===== config.mk =====
export PLATFORM = asap7
export DESIGN_NAME = unmix_deser
export DESIGN_NICKNAME = d
export VERILOG_FILES = /design/src/rtl/unmix_pkg.sv /design/src/rtl/unmix_deser_beat_counter.sv /design/src/rtl/unmix_deser.sv
export SDC_FILE = /design/constraint.sdc
export NUM_CORES = 1
export LEC_CHECK = 0
export BUFFER_PORTS_ARGS = -buffer_cell BUFx3_ASAP7_75t_R
export CORE_UTILIZATION = 40
export CORNER = BC
export CTS_CLUSTER_SIZE = 40
export DETAILED_ROUTE_END_ITERATION = 10
export PLACE_DENSITY_LB_ADDON = 0.15
export SETUP_SLACK_MARGIN = 5.0
export SLEW_MARGIN = 20
export SYNTH_ARGS = -nofsm -noshare
export SYNTH_HDL_FRONTEND = slang
export SYNTH_SLANG_ARGS = --single-unit

===== constraint.sdc =====
# times in ps, capacitances in fF
create_clock -name clk -period 150 [get_ports clk]
set_input_delay 7.5 -clock clk [delete_from_list [all_inputs] [get_ports clk]]
set_output_delay 7.5 -clock clk [all_outputs]
set_load 2 [all_outputs]

===== src/rtl/unmix_pkg.sv =====
// Shared types and sizing helpers for the nibble un-mixer receive path.
package unmix_pkg;

  typedef enum logic [0:0] {
    COLLECT = 1'b0,
    HOLD    = 1'b1
  } state_t;

  // Number of 4-bit beats that carry one A/B word pair of width n.
  function automatic int beats(input int n);
    return n / 2;
  endfunction

  localparam int DEFAULT_N  = 32;
  localparam int DEFAULT_KW = $clog2(DEFAULT_N / 2);

endpackage


===== src/rtl/unmix_deser_beat_counter.sv =====
// Modulo-BEATS beat index with restart-at-one load and clear.
module beat_counter #(
  parameter int BEATS = 16,
  parameter int KW    = $clog2(BEATS)
) (
  input  logic          clk,
  input  logic          rstn,
  input  logic          inc,
  input  logic          load1,
  input  logic          clr,
  output logic [KW-1:0] k,
  output logic          last
);

  logic [KW-1:0] k_r;

  // beat index register; clear wins over restart, restart wins over increment
  always_ff @(posedge clk or negedge rstn) begin
    if (!rstn) begin
      k_r <= {KW{1'b0}};
    end else if (clr) begin
      k_r <= {KW{1'b0}};
    end else if (load1) begin
      k_r <= KW'(1);
    end else if (inc) begin
      if (k_r == KW'(BEATS - 1)) begin
        k_r <= {KW{1'b0}};
      end else begin
        k_r <= k_r + KW'(1);
      end
    end
  end

  assign k    = k_r;
  assign last = (k_r == KW'(BEATS - 1));

endmodule


===== src/rtl/unmix_deser.sv =====
// Receive-side nibble un-mixer: reassembles A (LSB-first) and B (MSB-first)
// from 4-bit mixed beats and holds the pair until downstream takes it.
module unmix_deser
  import unmix_pkg::*;
#(
  parameter int N = 32
) (
  input  logic         clk,
  input  logic         rstn,
  input  logic         in_valid,
  output logic         in_ready,
  input  logic [3:0]   in_data,
  input  logic         in_first,
  output logic         out_valid,
  input  logic         out_ready,
  output logic [N-1:0] out_a,
  output logic [N-1:0] out_b,
  output logic         frame_err
);

  localparam int BEATS = beats(N);
  localparam int KW    = $clog2(BEATS);

  state_t        state_r;
  state_t        state_nxt_s;
  logic          accept_s;
  logic          write_s;
  logic [KW-1:0] widx_s;
  logic          inc_s;
  logic          load1_s;
  logic          clr_s;
  logic          err_s;
  logic          done_s;
  logic [KW-1:0] k_s;
  logic          last_s;
  logic [N-1:0]  out_a_r;
  logic [N-1:0]  out_b_r;
  logic          frame_err_r;

  beat_counter #(
    .BEATS (BEATS),
    .KW    (KW)
  ) u_beat_counter (
    .clk   (clk),
    .rstn  (rstn),
    .inc   (inc_s),
    .load1 (load1_s),
    .clr   (clr_s),
    .k     (k_s),
    .last  (last_s)
  );

  // beat classification: framing checks, write target and counter control
  always_comb begin
    accept_s = in_valid && (state_r == COLLECT);
    write_s  = 1'b0;
    widx_s   = {KW{1'b0}};
    inc_s    = 1'b0;
    load1_s  = 1'b0;
    clr_s    = (state_r == HOLD);
    err_s    = 1'b0;
    done_s   = 1'b0;
    if (accept_s) begin
      if (k_s == {KW{1'b0}}) begin
        if (in_first) begin
          write_s = 1'b1;
          inc_s   = 1'b1;
        end else begin
          err_s = 1'b1;
        end
      end else begin
        if (in_first) begin
          // restart: this beat becomes beat 0, stale bits get overwritten later
          err_s   = 1'b1;
          write_s = 1'b1;
          load1_s = 1'b1;
        end else begin
          write_s = 1'b1;
          widx_s  = k_s;
          inc_s   = 1'b1;
          done_s  = last_s;
        end
      end
    end else begin
      write_s = 1'b0;
    end
  end

  // next-state decode
  always_comb begin
    state_nxt_s = state_r;
    case (state_r)
      COLLECT: begin
        if (done_s) begin
          state_nxt_s = HOLD;
        end else begin
          state_nxt_s = COLLECT;
        end
      end
      HOLD: begin
        if (out_ready) begin
          state_nxt_s = COLLECT;
        end else begin
          state_nxt_s = HOLD;
        end
      end
      default: state_nxt_s = COLLECT;
    endcase
  end

  // state and framing-error pulse registers
  always_ff @(posedge clk or negedge rstn) begin
    if (!rstn) begin
      state_r     <= COLLECT;
      frame_err_r <= 1'b0;
    end else begin
      state_r     <= state_nxt_s;
      frame_err_r <= err_s;
    end
  end

  // direct bit-position writes: beat j owns A[2j+1:2j] and B[N-1-2j:N-2-2j]
  always_ff @(posedge clk or negedge rstn) begin
    if (!rstn) begin
      out_a_r <= {N{1'b0}};
      out_b_r <= {N{1'b0}};
    end else begin
      for (int j = 0; j < BEATS; j++) begin
        if (write_s && (widx_s == KW'(j))) begin
          out_a_r[2*j]       <= in_data[3];
          out_b_r[N-2-2*j]   <= in_data[2];
          out_a_r[2*j+1]     <= in_data[1];
          out_b_r[N-1-2*j]   <= in_data[0];
        end
      end
    end
  end

  assign in_ready  = (state_r == COLLECT);
  assign out_valid = (state_r == HOLD);
  assign out_a     = out_a_r;
  assign out_b     = out_b_r;
  assign frame_err = frame_err_r;

endmodule


# Word level (Yosys, flattened, before mapping)
# Index checks and enable logic that the tools add are counted.
# totals
word_cells	96
inputBits	9
reg_bits	70
output_inout_bits	67
# classes
bitwise_logic	1
n_mux	23
eq_ne	16
addsub	1
n_reduce_logical	20
# op_table
operator	n
4-bit equality test, second input constant	9
4-bit two-way mux	7
1-bit logical AND	17
4-bit by 3-bit equality test with 1-bit output, second input constant	4
1-bit two-way mux	15
4-bit by 2-bit equality test with 1-bit output, second input constant	2
4-bit zero test	2
4-bit by 1-bit adder with 4-bit output, second input constant	1
4-bit by 1-bit equality test with 1-bit output, second input constant	1
3-bit nonzero test	1
1-bit case mux with 2 select lines	1
1-bit NOT	1

# Depth between registers and ports, before layout
# Gate-level depths: netlist of run 1.
# logic_depth
word_depth	6
mapped_depth	6
mapped_depth_nobuf	4

# Cells and area by module
# From an unflattened synthesis of run 1, not the netlist that was laid out.
# hier_totals
hier_cells	351
area_unflattened_um2	48.887
# by_module_without_submodules
module	cells_each	seq_area_each_um2	area_per_inst_um2	n_inst
unmix_deser	326	25.019	45.665	1
beat_counter	25	1.516	3.222	1

# Worst setup path before layout of run 1
# Ideal clock, no wire load.
# synth_timing
kind	reg-to-reg
startpoint	register state_r, in the netlist out_valid
endpoint	register out_a_r[5], in the netlist out_a[5]
n_path_buf	2
required_time_ps	135.3
path_stages_with_launch	7
arrival_time_ps	162.2
synth_period_minus_slack_ps	176.8
setup_slack_ps	-26.8
setup_ps	14.7
path_cell_list	DFFASRHQNx1 BUFx6f NAND2x1 OR5x1 BUFx3 NAND2x1 OA21x2
# synth_between
elab_chain_cells	5
word_cells_on_any_way	6
classes_between	1 x eq/ne; 2 x mux; 1 x bitwise; 2 x reduce/logical
# synth_rtl
element	line_no	text
from (decl)	unmix_deser.sv:24	state_t state_r;
from (signal assigned)	unmix_deser.sv:117	state_r <= state_nxt_s;
1-bit NOT *	-	
1-bit logical AND *	unmix_deser.sv:55	accept_s = in_valid && (state_r == COLLECT);
4-bit two-way mux	unmix_deser.sv:63	if (accept_s) begin
4-bit by 2-bit equality test with 1-bit output	unmix_deser.sv:129	if (write_s && (widx_s == KW'(j))) begin
1-bit logical AND *	unmix_deser.sv:129	
to (signal assigned)	unmix_deser.sv:125	out_a_r <= {N{1'b0}};
to (signal, indexed assignment)	unmix_deser.sv:130	out_a_r[2*j] <= in_data[3];
to (signal, indexed assignment)	unmix_deser.sv:132	out_a_r[2*j+1] <= in_data[1];
to (decl)	unmix_deser.sv:36	logic [N-1:0] out_a_r;
# Every way passes the cells marked *; elsewhere a longest branch is shown, timed or not.
# A chain may end at the register's enable or synchronous reset.

# Worst setup path in the final report of run 1
# layout_timing
startpoint	register u_beat_counter.k_r[3], in the netlist u_beat_counter.k[3]
endpoint	register out_a_r[5], in the netlist out_a[5]
# layout_between
elab_chain_cells	5
word_cells_on_any_way	8
classes_between	1 x eq/ne; 5 x mux; 2 x reduce/logical
# layout_rtl
element	line_no	text
from (decl)	unmix_deser_beat_counter.sv:15	logic [KW-1:0] k_r;
from (signal assigned)	unmix_deser_beat_counter.sv:20	k_r <= {KW{1'b0}};
from (signal assigned)	unmix_deser_beat_counter.sv:22	k_r <= {KW{1'b0}};
from (signal assigned)	unmix_deser_beat_counter.sv:27	k_r <= {KW{1'b0}};
4-bit zero test / 4-bit two-way mux (equally long branches)	unmix_deser.sv:64, unmix_deser.sv:72	
4-bit two-way mux	unmix_deser.sv:64	if (k_s == {KW{1'b0}}) begin
4-bit two-way mux	unmix_deser.sv:63	
4-bit by 2-bit equality test with 1-bit output	unmix_deser.sv:129	
1-bit logical AND *	unmix_deser.sv:129	
# Marks and branches as above.

==> results of run 1 <==
-- cell families after synthesis --
group / count (synthesis) / share of synthesized area, %
AOI/OAI and AO/OA: 91 / 18.2
xor gates and xnor gates: 1 / 0.321
buffers and inverters: 91 / 10.9
DFF: 70 / 53.2
other: 1 / 0.0876
and+or+nand+nor: 83 / 17.3
-- power by group --
part           total (µW)  leakage, µW  switching, µW  internal, µW
Sequential           1100      0.00789            132           970
Clock                 572      0.00167            244           327
Combinational        1720       0.0321            797           927
Total                3400       0.0417           1170          2220
-- through the flow --
stage	setup WS, ps	instances	area (µm²)	setup TNS, ps
2_1_floorplan	-20.3	406	53.4	-679
3_3_place_gp	-14.6	582	64.2	-687
3_5_place_dp	-15.7	582	64.2	-740
4_1_cts	-13.6	633	70.8	-603
5_1_grt	-18.2	638	71.5	-831
6_report	-15.4	638	71.5	-644
-- sequential cells by signal, summed over array words and instances (netlist names) --
signal / count
out_valid: 1
u_beat_counter.k: 4
out_b: 32
frame_err: 1
out_a: 32
-- metal layers --
layer | vias up | routed length [µm] | track usage (%)
M7 | - | 0 | 0
M2 | 2142 | 437 | 18.8
M4 | 58 | 82 | 2.20
M6 | 0 | 0 | 0
M1 | 1447 | - | -
M5 | 0 | 41 | 2.97
M3 | 200 | 560 | 16.6
-- path summary, 6_finish.rpt --
| check | to | startpoint | cells past startpoint |
|---|---|---|---|
| max | out_a[5] | u_beat_counter.k[3] | 6 |
| min | out_a[16] | in_data[3] | 3 |
| max reg2reg | out_a[5] | u_beat_counter.k[3] | 6 |
| min reg2reg | out_b[18] | out_b[18] | 2 |
| max in group asynchronous | out_a[9] | rstn | 5 |
| min in group asynchronous | out_b[26] | rstn | 5 |
-- cell usage after synthesis --
master        n  area share (%)
INVx1        68             6.0
BUFx3         3            0.53
OR5x1         3            0.70
NAND2x1      11             1.9
BUFx4f        4            0.93
INVx8         1            0.29
BUFx2         5            0.73
DFFASRHQNx1  70              53
INVx3         1            0.15
OR2x2         1            0.18
AND3x1       23             4.0
TIEHIx1       1           0.088
NOR2x1        7             1.2
AND5x2        5             2.9
XNOR2x2       1            0.32
AO32x1        1            0.23
OA211x2       2            0.47
AO21x2       10             2.0
AOI21x1      16             3.7
AOI221x1      1            0.41
INVx2         3            0.35
AO21x1       39             6.8
NAND2x2       4             1.2
BUFx6f        5             1.5
OR3x1        17             3.0
AND2x2       11             1.9
OA21x2       22             4.5
BUFx12f       1            0.53
OR4x1         1            0.20
-- worst register-to-register path: cells and delay by family (launching register included) --
kind	cells	stage delay [ps]
buf+inv	2	36
compound gates	1	16
simple gates	3	53
flops	1	47
-- layout make-up --
cell class,count,area [µm²],area share (%)
Tie cell,70,3.06,4.28
Inverter,73,3.41,4.77
Multi-Input combinational cell,176,19.4,27.1
Timing Repair Buffer,151,14.7,20.6
Clock inverter,1,0.0875,0.122
Sequential cell,70,26.5,37.1
Tap cell,82,2.39,3.34
Clock buffer,15,1.94,2.71
-- what timing repair did --
| action | CTS | global route |
|---|---|---|
| gates cloned | 3 | 0 |
| resized for setup | 35 | 7 |
| pin swaps | 19 | 4 |
| setup endpoints to repair | 71 | 71 |
| hold buffers | 16 | 2 |
| setup buffers | 16 | 3 |
| hold endpoints to repair | 81 | 16 |
==> load_flow_metrics.sql, run 1 <==
INSERT INTO impl_metrics (metric_group, metric, value, unit) VALUES
('run_status', 'run_status', 'complete, but fails checks', ''),
('run_status', 'violations', 'setup timing', ''),
('worst_setup_path', 'critical_path.max_fanout', '8', ''),
('global_routing', 'grt_first_pass_wirelength', '1840', 'µm'),
('placed_design', 'routabilityCongestion', '0.536', ''),
('timing', 'fin_crit_sh', '110', '%'),
('floorplan', 'floorplan.die_area', '173', 'µm²'),
('clocking', 'tritoncts', 'done', ''),
('pwr', 'worst_ir_drop_vdd', '0.0209', 'V'),
('clocking', 'clock-root-buffer', 'BUFx4', ''),
('placed_design', 'dpl.hpwl', '770', 'µm'),
('timing', 'final_period_minus_worst_setup_slack', '165', 'ps'),
('floorplan', 'floorplan.initialDensity', '40.5', '%'),
('worst_setup_path', 'crit_buf_inv', '2', ''),
('worst_setup_path', 'timing.reg2reg.setup_slack', '-15', 'ps'),
('floorplan', 'dieHeight', '13.2', 'µm'),
('clocking', 'worst_skew_pair.late_latency', '46', 'ps'),
('clocking', 'cts.clk_slew.worst_paths', '17', 'ps'),
('final_layout', 'layout.nets', '560', ''),
('pwr', 'cellPowerDensity', '47500', 'nW/µm²'),
('global_routing', 'first_global_vias', '3635', ''),
('floorplan', 'die_width', '13.2', 'µm'),
('logic_synthesis', 'synth.ff_latch_count', '70', ''),
('hold_path', 'worstHoldPathType', 'in2reg', ''),
('run', 'timing.max_cap.violations', '0', ''),
('clocking', 'numClockSinks', '70', ''),
('pwr', 'finalPower', '3400', 'µW'),
('timing', 'finalHoldViolations', '0', ''),
('drt', 'drc_errors', '0', ''),
('drt', 'detail_route.wirelength', '1120', 'µm'),
('drt', 'num_vias', '3847', ''),
('pwr', 'leakagePower', '0.0417', 'µW'),
('floorplan', 'ioPinCount', '76', ''),
('clocking', 'cts_max_path_bufs', '2', ''),
('drt', 'wl_per_cell', '1.76', 'µm'),
('logic_synthesis', 'sequential_to_total_area_share_from_yosys_stat', '53.2', '%'),
('floorplan', 'floorplan.rows', '41', ''),
('timing', 'worst_max_slew_margin_expressed_relative_to_the_limit', '67.7', '%'),
('final_layout', 'mostFrequentLayoutCell', 'BUFx3', ''),
('clocking', 'numCtsBuffers', '9', ''),
('worst_setup_path', 'worst_ep_required_time', '182', 'ps'),
('global_routing', 'grt_overflow', '0', ''),
('logic_synthesis', 'postSynthAreaPerCell', '0.148', 'µm²'),
('logic_synthesis', 'syn-instance-count', '337', ''),
('timing', 'worst_clock_skew', '2.69', 'ps'),
('drt', 'postRouteAntennaNets', '0', ''),
('final_layout', 'most_frequent_cells_in_the_layout', 'BUFx3, DFFASRHQNx1, TIEHIx1, INVx1, AO21x1', ''),
('worst_setup_path', 'crit_path_end_kind', 'flop', ''),
('floorplan', 'core_region_area', '123', 'µm²'),
('timing', 'whs', '0.258', 'ps'),
('worst_setup_path', 'critPathKind', 'reg2reg', ''),
('worst_setup_path', 'timing.critical_path.arrival', '198', 'ps'),
('drt', 'drtPass1Iterations', '3', ''),
('timing', 'rsz0062_at_grt', 'yes', ''),
('worst_setup_path', 'critical-path-slowest-cell', 'DFFASRHQNx1', ''),
('clocking', 'htree_levels', '3', ''),
('final_layout', 'area_growth', '43.3', '%'),
('timing', 'clock.fmax', '6050', 'MHz'),
('global_routing', 'grt_util_all_layers', '8.26', '%'),
('drt', 'first_iter_violations', '97', ''),
('worst_setup_path', 'cp_common_cell', 'BUFx6f', ''),
('final_layout', 'antenna_cells', '0', ''),
('logic_synthesis', 'syn_area', '49.9', 'µm²'),
('logic_synthesis', 'synth_cell_type_count', '29', ''),
('timing', 'timing.final.max_slew_violations', '0', ''),
('global_routing', 'grt_max_degree', '31', ''),
('final_layout', 'post_route_cells_drive_above_1_share', '43.2', '%'),
('worst_setup_path', 'cp_top_family', 'simple AND/OR/NAND/NOR gates', ''),
('timing', 'tightestPinTransition', '103', 'ps'),
('worst_setup_path', 'worst_path_largest_cell_delay', '47', 'ps'),
('worst_setup_path', 'critical_path.startpoint_type', 'flop', ''),
('final_layout', 'post-route-util', '58.1', '%'),
('worst_setup_path', 'crit_chain', 'BUFx6f -> NAND2x1 -> OR5x1 -> BUFx6f -> NAND2x2 -> OA21x2', ''),
('logic_synthesis', 'yosysWarningCount', '1', ''),
('placed_design', 'placement.io_buffers', '75', ''),
('timing', 'final-setup-viol-count', '63', ''),
('final_layout', 'fill_cells', '682', ''),
('drt', 'drt-vias-per-instance', '6.03', ''),
('timing', 'timing.final.ws_setup', '-15.4', 'ps');
No activity file was read; power rests on OpenSTA's default activity.
==> inputs of run 2 (changes only) <==
SYNTH_HIERARCHICAL = 1   (was unset)
SYNTH_MINIMUM_KEEP_SIZE = 0   (was unset)
==> load_flow_metrics.sql, run 2 <==
INSERT INTO impl_metrics (metric_group, metric, value, unit) VALUES
('clocking', 'numCtsBuffers', '9', ''),
('worst_setup_path', 'timing.critical_path.arrival', '222', 'ps'),
('pwr', 'cellPowerDensity', '46000', 'nW/µm²'),
('placed_design', 'dp.cells', '587', ''),
('final_layout', 'layout.nets', '562', ''),
('global_routing', 'first_global_vias', '3533', ''),
('logic_synthesis', 'synth_top_cell_by_area', 'DFFASRHQNx1', ''),
('logic_synthesis', 'synth_top_cells_by_area', 'DFFASRHQNx1, AO21x1, INVx1', ''),
('floorplan', 'die_width', '13.1', 'µm'),
('drt', 'detail_route.wirelength', '1100', 'µm'),
('pwr', 'power.share.combinational', '47.6', '%'),
('worst_setup_path', 'critical_path_startpoint', 'u_beat_counter/k[3]', ''),
('timing', 'final-setup-viol-count', '65', ''),
('global_routing', 'grt_util_all_layers', '8.07', '%'),
('final_layout', 'mostFrequentLayoutCell', 'BUFx3', ''),
('timing', 'tightestPinTransition', '96.9', 'ps'),
('logic_synthesis', 'syn-instance-count', '351', ''),
('placed_design', 'dpl.hpwl', '738', 'µm'),
('global_routing', 'grt_max_degree', '29', ''),
('worst_setup_path', 'worst_ep_required_time', '185', 'ps'),
('timing', 'whs', '2.77', 'ps'),
('logic_synthesis', 'yosysWarningCount', '33', ''),
('hold_path', 'worstHoldPathType', 'in2reg', ''),
('hold_path', 'whs_path_depth', '4', ''),
('final_layout', 'post_route_cells_drive_above_1_share', '40.0', '%'),
('clocking', 'htree_levels', '3', ''),
('final_layout', 'fill_cells', '678', ''),
('floorplan', 'floorplan.rows', '40', ''),
('worst_setup_path', 'critPathKind', 'reg2reg', ''),
('clocking', 'cts.clk_slew.worst_paths', '16', 'ps'),
('final_layout', 'most_frequent_cells_in_the_layout', 'BUFx3, INVx1, DFFASRHQNx1, TIEHIx1, AO21x1', ''),
('logic_synthesis', 'synth_commonest_cells', 'INVx1, DFFASRHQNx1, AO21x1', ''),
('worst_setup_path', 'setup.worst_path.end', 'u_beat_counter/k[3]', ''),
('logic_synthesis', 'synth.ff_latch_count', '70', ''),
('pwr', 'power.switching_fraction', '34.4', '%'),
('clocking', 'worst_skew_pair.late_latency', '46', 'ps'),
('logic_synthesis', 'yosys.cell_count.top_type', 'INVx1', ''),
('pwr', 'leakagePower', '0.0389', 'µW'),
('pwr', 'worst_ir_drop_vdd', '0.0155', 'V'),
('timing', 'rsz0062_at_grt', 'yes', ''),
('logic_synthesis', 'synth_cell_type_count', '30', ''),
('drt', 'postRouteAntennaNets', '0', ''),
('drt', 'drtPass1Iterations', '3', ''),
('worst_setup_path', 'crit-reg2reg-launch', 'u_beat_counter/k[3]', ''),
('timing', 'worst_clock_skew', '2.62', 'ps'),
('final_layout', 'area.sequential', '26.5', 'µm²'),
('timing', 'finalHoldViolations', '0', ''),
('logic_synthesis', 'synth_largest_type_area_fraction', '54.3', '%'),
('logic_synthesis', 'asyncSetResetFlopFracSynth', '100', '%'),
('drt', 'drt-vias-per-instance', '5.91', ''),
('floorplan', 'ioPinCount', '76', ''),
('timing', 'clock.fmax', '5350', 'MHz'),
('pwr', 'share_seq_of_total_power', '34.0', '%'),
('placed_design', 'placement.io_buffers', '75', ''),
('floorplan', 'floorplan.die_area', '170', 'µm²'),
('logic_synthesis', 'syn_area', '48.9', 'µm²'),
('worst_setup_path', 'critical_path.startpoint_type', 'flop', ''),
('logic_synthesis', 'sequential_to_total_area_share_from_yosys_stat', '54.3', '%'),
('global_routing', 'grt_first_pass_wirelength', '1720', 'µm'),
('clocking', 'cts_max_path_bufs', '2', ''),
('worst_setup_path', 'r2r_cells', '8', ''),
('floorplan', 'floorplan.initialDensity', '41.1', '%'),
('drt', 'first_iter_violations', '118', ''),
('worst_setup_path', 'crit_path_end_kind', 'flop', ''),
('floorplan', 'core_region_area', '119', 'µm²'),
('logic_synthesis', 'postSynthAreaPerCell', '0.139', 'µm²'),
('clocking', 'numClockSinks', '70', ''),
('global_routing', 'grt_overflow', '0', ''),
('drt', 'drc_errors', '0', ''),
('placed_design', 'routabilityCongestion', '0.521', ''),
('final_layout', 'multiInputGateArea', '18.6', 'µm²'),
('floorplan', 'dieHeight', '13.1', 'µm'),
('logic_synthesis', 'synth-main-ff-cell', 'DFFASRHQNx1', ''),
('clocking', 'tritoncts', 'done', ''),
('run_status', 'run_status', 'complete, but fails checks', ''),
('timing', 'timing.final.ws_setup', '-37.0', 'ps'),
('pwr', 'power_switching', '1090', 'µW'),
('drt', 'wl_per_cell', '1.72', 'µm'),
('timing', 'timing.final.max_slew_violations', '0', ''),
('pwr', 'cellInternalPower', '2090', 'µW'),
('clocking', 'clock-root-buffer', 'BUFx4', ''),
('pwr', 'clock_power_share', '18.3', '%'),
('run_status', 'violations', 'setup timing', ''),
('worst_setup_path', 'r2r_endpoint', 'u_beat_counter/k[3]', ''),
('timing', 'final_period_minus_worst_setup_slack', '187', 'ps'),
('timing', 'fin_crit_sh', '125', '%'),
('final_layout', 'instances_no_fill', '638', ''),
('drt', 'num_vias', '3768', ''),
('timing', 'worst_max_slew_margin_expressed_relative_to_the_limit', '69.7', '%'),
('run', 'timing.max_cap.violations', '0', ''),
('final_layout', 'antenna_cells', '0', ''),
('final_layout', 'post-route-util', '58.0', '%'),
('worst_setup_path', 'critical_path.max_fanout', '5', ''),
('final_layout', 'area_growth', '41.2', '%'),
('worst_setup_path', 'timing.reg2reg.setup_slack', '-37', 'ps');
==> run 2: stage by stage <==
stage	cell area, µm²	TNS, ps	total power, µW	setup WS, ps
after global placement	62.8	-1375	2530	-33.5
after CTS	68.3	-1482	3170	-36.6
after global routing	69.0	-1803	3280	-43.1
after floorplan	52.5	-1327	1970	-53.0
after detailed placement	62.8	-1423	2540	-36.8
final	69.0	-1535	3180	-37.0
==> run 2: cell type report <==
| class | count | area share, % |
|---|---|---|
| tap | 80 | 3.38 |
| sequential | 70 | 38.4 |
| tie | 70 | 4.44 |
| clock inverter | 1 | 0.127 |
| inverter | 79 | 5.24 |
| clock buffer | 15 | 2.87 |
| timing repair buffer | 140 | 18.5 |
| multi-input combinational | 183 | 27.0 |
==> run 2: power by group through the flow <==
stage	clock, µW	combinational, µW	sequential, µW
after global routing	606	1580	1090
after CTS	584	1510	1080
after floorplan	0	889	1090
after global placement	0	1430	1090
after detailed placement	0	1440	1100
final	582	1510	1080
==> run 2: cells by family after synthesis <==
group,share of synthesized area [%]
and+or+nand+nor,20.0
buffers and inverters,10.4
AOI/OAI and AO/OA,14.4
DFF,54.3
xor gates and xnor gates,0.656
other,0.179
==> run 2: worst min path at each step <==
stage	startpoint	endpoint	slack, ps
6_report	in_valid	frame_err	3
2_1_floorplan	rstn	frame_err	-9
4_1_cts	in_data[1]	out_a[15]	0.3
3_3_place_gp	rstn	out_b[17]	19
3_5_place_dp	rstn	out_b[17]	17
5_1_grt	in_valid	frame_err	2
==> run 2: worst max-delay path: stages, from the launching register on <==
cell         delay [ps]
DFFASRHQNx1          46
INVx2                 8
OR2x2                18
OR3x1                23
XNOR2x2              25
NOR2x2               12
INVx2                10
OR3x1                12
AND3x2               19
==> run 2: what timing repair did <==
item,CTS,global route
setup buffers,6,3
pin swaps,17,9
hold buffers,21,1
setup endpoints to repair,66,67
cloned,4,1
resized for setup,25,7
endpoints found under the hold margin,106,1
==> run 2: metal layers <==
layer  vias up  track usage, %  wire length [µm]
M5           0            3.02                47
M6           0               0                 0
M2        2079            18.2               428
M3         186            15.9               536
M1        1446               -                 -
M7           -               0                 0
M4          57            2.64                82
==> inputs of run 3 (changes only) <==
CELL_PAD_IN_SITES_DETAIL_PLACEMENT = 1   (was unset)
CELL_PAD_IN_SITES_GLOBAL_PLACEMENT = 1   (was unset)
==> load_flow_metrics.sql, run 3 (same netlist as run 2, synthesis figures left out) <==
INSERT INTO impl_metrics (metric_group, metric, value, unit) VALUES
('worst_setup_path', 'crit-reg2reg-launch', 'u_beat_counter/k[2]', ''),
('drt', 'num_vias', '3848', ''),
('clocking', 'clock-root-buffer', 'BUFx4', ''),
('final_layout', 'final_area', '69.5', 'µm²'),
('drt', 'm3_wirelength', '580', 'µm'),
('final_layout', 'antenna_cells', '0', ''),
('final_layout', 'layout.nets', '565', ''),
('final_layout', 'instances_no_fill', '641', ''),
('pwr', 'worst_ir_drop_vdd', '0.0169', 'V'),
('timing', 'worst_clock_skew', '2.51', 'ps'),
('drt', 'drtPass1Iterations', '2', ''),
('floorplan', 'die_width', '13.1', 'µm'),
('timing', 'finalHoldViolations', '0', ''),
('pwr', 'cellPowerDensity', '45600', 'nW/µm²'),
('clocking', 'tritoncts', 'done', ''),
('timing', 'final_period_minus_worst_setup_slack', '191', 'ps'),
('hold_path', 'worstHoldPathType', 'in2reg', ''),
('placed_design', 'dpl.hpwl', '779', 'µm'),
('placed_design', 'routabilityCongestion', '0.525', ''),
('worst_setup_path', 'timing.critical_path.arrival', '227', 'ps'),
('clocking', 'worst_skew_pair.late_latency', '47', 'ps'),
('final_layout', 'most_frequent_cells_in_the_layout', 'BUFx3, DFFASRHQNx1, TIEHIx1, INVx1, AO21x1', ''),
('worst_setup_path', 'setup.worst_path.end', 'u_beat_counter/k[3]', ''),
('global_routing', 'grt_overflow', '0', ''),
('timing', 'timing.final.max_slew_violations', '0', ''),
('placed_design', 'dp.cells', '587', ''),
('worst_setup_path', 'worst_ep_required_time', '185', 'ps'),
('clocking', 'cts.clk_slew.worst_paths', '17', 'ps'),
('timing', 'timing.final.ws_setup', '-41.3', 'ps'),
('floorplan', 'floorplan.rows', '40', ''),
('final_layout', 'multiInputGateArea', '18.6', 'µm²'),
('worst_setup_path', 'critical_path.max_fanout', '5', ''),
('placed_design', 'placement.io_buffers', '75', ''),
('final_layout', 'mostFrequentLayoutCell', 'BUFx3', ''),
('worst_setup_path', 'r2r_cells', '8', ''),
('drt', 'drt-vias-per-instance', '6.00', ''),
('timing', 'rsz0062_at_grt', 'yes', ''),
('floorplan', 'core_region_area', '119', 'µm²'),
('final_layout', 'area_growth', '42.2', '%'),
('final_layout', 'area.sequential', '26.5', 'µm²'),
('timing', 'clock.fmax', '5230', 'MHz'),
('drt', 'wl_per_cell', '1.87', 'µm'),
('drt', 'detail_route.wirelength', '1200', 'µm'),
('drt', 'first_iter_violations', '74', ''),
('timing', 'final-setup-viol-count', '67', ''),
('worst_setup_path', 'critPathKind', 'reg2reg', ''),
('clocking', 'cts_max_path_bufs', '2', ''),
('run_status', 'run_status', 'complete, but fails checks', ''),
('floorplan', 'floorplan.initialDensity', '41.1', '%'),
('floorplan', 'dieHeight', '13.1', 'µm'),
('final_layout', 'fill_cells', '903', ''),
('pwr', 'leakagePower', '0.0398', 'µW'),
('final_layout', 'post_route_cells_drive_above_1_share', '40.5', '%'),
('global_routing', 'grt_util_all_layers', '8.76', '%'),
('run', 'timing.max_cap.violations', '0', ''),
('drt', 'm4RoutedLength', '97', 'µm'),
('run_status', 'violations', 'setup timing', ''),
('floorplan', 'ioPinCount', '76', ''),
('global_routing', 'grt_first_pass_wirelength', '1860', 'µm'),
('worst_setup_path', 'crit_path_end_kind', 'flop', ''),
('global_routing', 'first_global_vias', '3694', ''),
('floorplan', 'floorplan.die_area', '170', 'µm²'),
('timing', 'fin_crit_sh', '128', '%'),
('timing', 'tightestPinTransition', '80.2', 'ps'),
('global_routing', 'grt_max_degree', '28', ''),
('timing', 'worst_max_slew_margin_expressed_relative_to_the_limit', '74.9', '%'),
('timing', 'setup_total_negative_slack', '-1840', 'ps'),
('worst_setup_path', 'r2r_endpoint', 'u_beat_counter/k[3]', ''),
('drt', 'postRouteAntennaNets', '0', ''),
('worst_setup_path', 'critical_path_startpoint', 'u_beat_counter/k[2]', ''),
('worst_setup_path', 'timing.reg2reg.setup_slack', '-41', 'ps'),
('final_layout', 'post-route-util', '58.4', '%'),
('clocking', 'htree_levels', '3', ''),
('drt', 'drc_errors', '0', ''),
('drt', 'routed_length_on_m2', '473', 'µm'),
('placed_design', 'dpl_cell_area', '62.8', 'µm²'),
('worst_setup_path', 'critical_path.startpoint_type', 'flop', ''),
('clocking', 'numClockSinks', '70', ''),
('clocking', 'numCtsBuffers', '9', '');
run 3: cell types whose count changed in the layout (fill, tap and decap cells not counted), sizes merged:
| cell | before | now |
|---|---|---|
| BUF | 155 | 157 |
| INV | 80 | 81 |
run 3: report_power, final:
group	switching (µW)	internal [µW]	total (µW)
clock network	255	298	553
registers	123	960	1080
logic	734	802	1540
total	1110	2060	3170
run 3: worst max-delay path, stage by stage, from the launching register on:
cell	delay (ps)
DFFASRHQNx1	44
INVx1	11
OR2x2	19
OR3x1	23
XNOR2x2	25
NOR2x2	13
INVx2	10
OR3x1	12
AND3x2	19
run 3: cell type report:
cell class | instances | area share (%)
clock buffers | 14 | 2.58
clock inverters | 2 | 0.210
inverters | 79 | 5.26
multi-input cells | 183 | 26.8
flip-flops and latches | 70 | 38.2
well taps | 80 | 3.36
tie cells | 70 | 4.40
repair buffers | 143 | 19.2
run 3: metrics by stage:
stage | total power [µW] | hold slack (ps) | setup slack (ps)
4_1_cts | 3150 | 1.34 | -37.8
3_5_place_dp | 2530 | 12.2 | -37.8
2_1_floorplan | 1970 | -9.40 | -53.0
3_3_place_gp | 2510 | 11.4 | -33.6
5_1_grt | 3280 | 1.44 | -44.8
6_report | 3170 | 2.44 | -41.3
run 3: what timing repair did:
| item | CTS | global route |
|---|---|---|
| gates cloned | 4 | 1 |
| endpoints found under the hold margin | 91 | 0 |
| setup buffers | 4 | 7 |
| pin swaps | 14 | 12 |
| endpoints found under the setup margin | 71 | 71 |
| gates resized for setup | 35 | 10 |
| hold buffers | 22 | 0 |
run 3: how the worst min path moves through the flow:
| stage | end | startpoint | depth (start not counted) |
|---|---|---|---|
| 2_1_floorplan | frame_err | rstn | 0 |
| 4_1_cts | out_a[4] | in_data[3] | 4 |
| 3_3_place_gp | out_a[30] | rstn | 1 |
| 5_1_grt | out_a[18] | in_data[3] | 4 |
| 3_5_place_dp | out_a[30] | rstn | 1 |
| 6_report | out_a[18] | in_data[3] | 4 |
run 3: per-layer routing:
| metal | track usage [%] | vias to the layer above | part of all wire (%) |
|---|---|---|---|
| M7 | 0 | - | 0 |
| M2 | 20.1 | 2129 | 39 |
| M3 | 17.4 | 206 | 48 |
| M6 | 0 | 0 | 0 |
| M1 | - | 1452 | - |
| M4 | 2.19 | 59 | 8.1 |
| M5 | 3.47 | 2 | 4.1 |
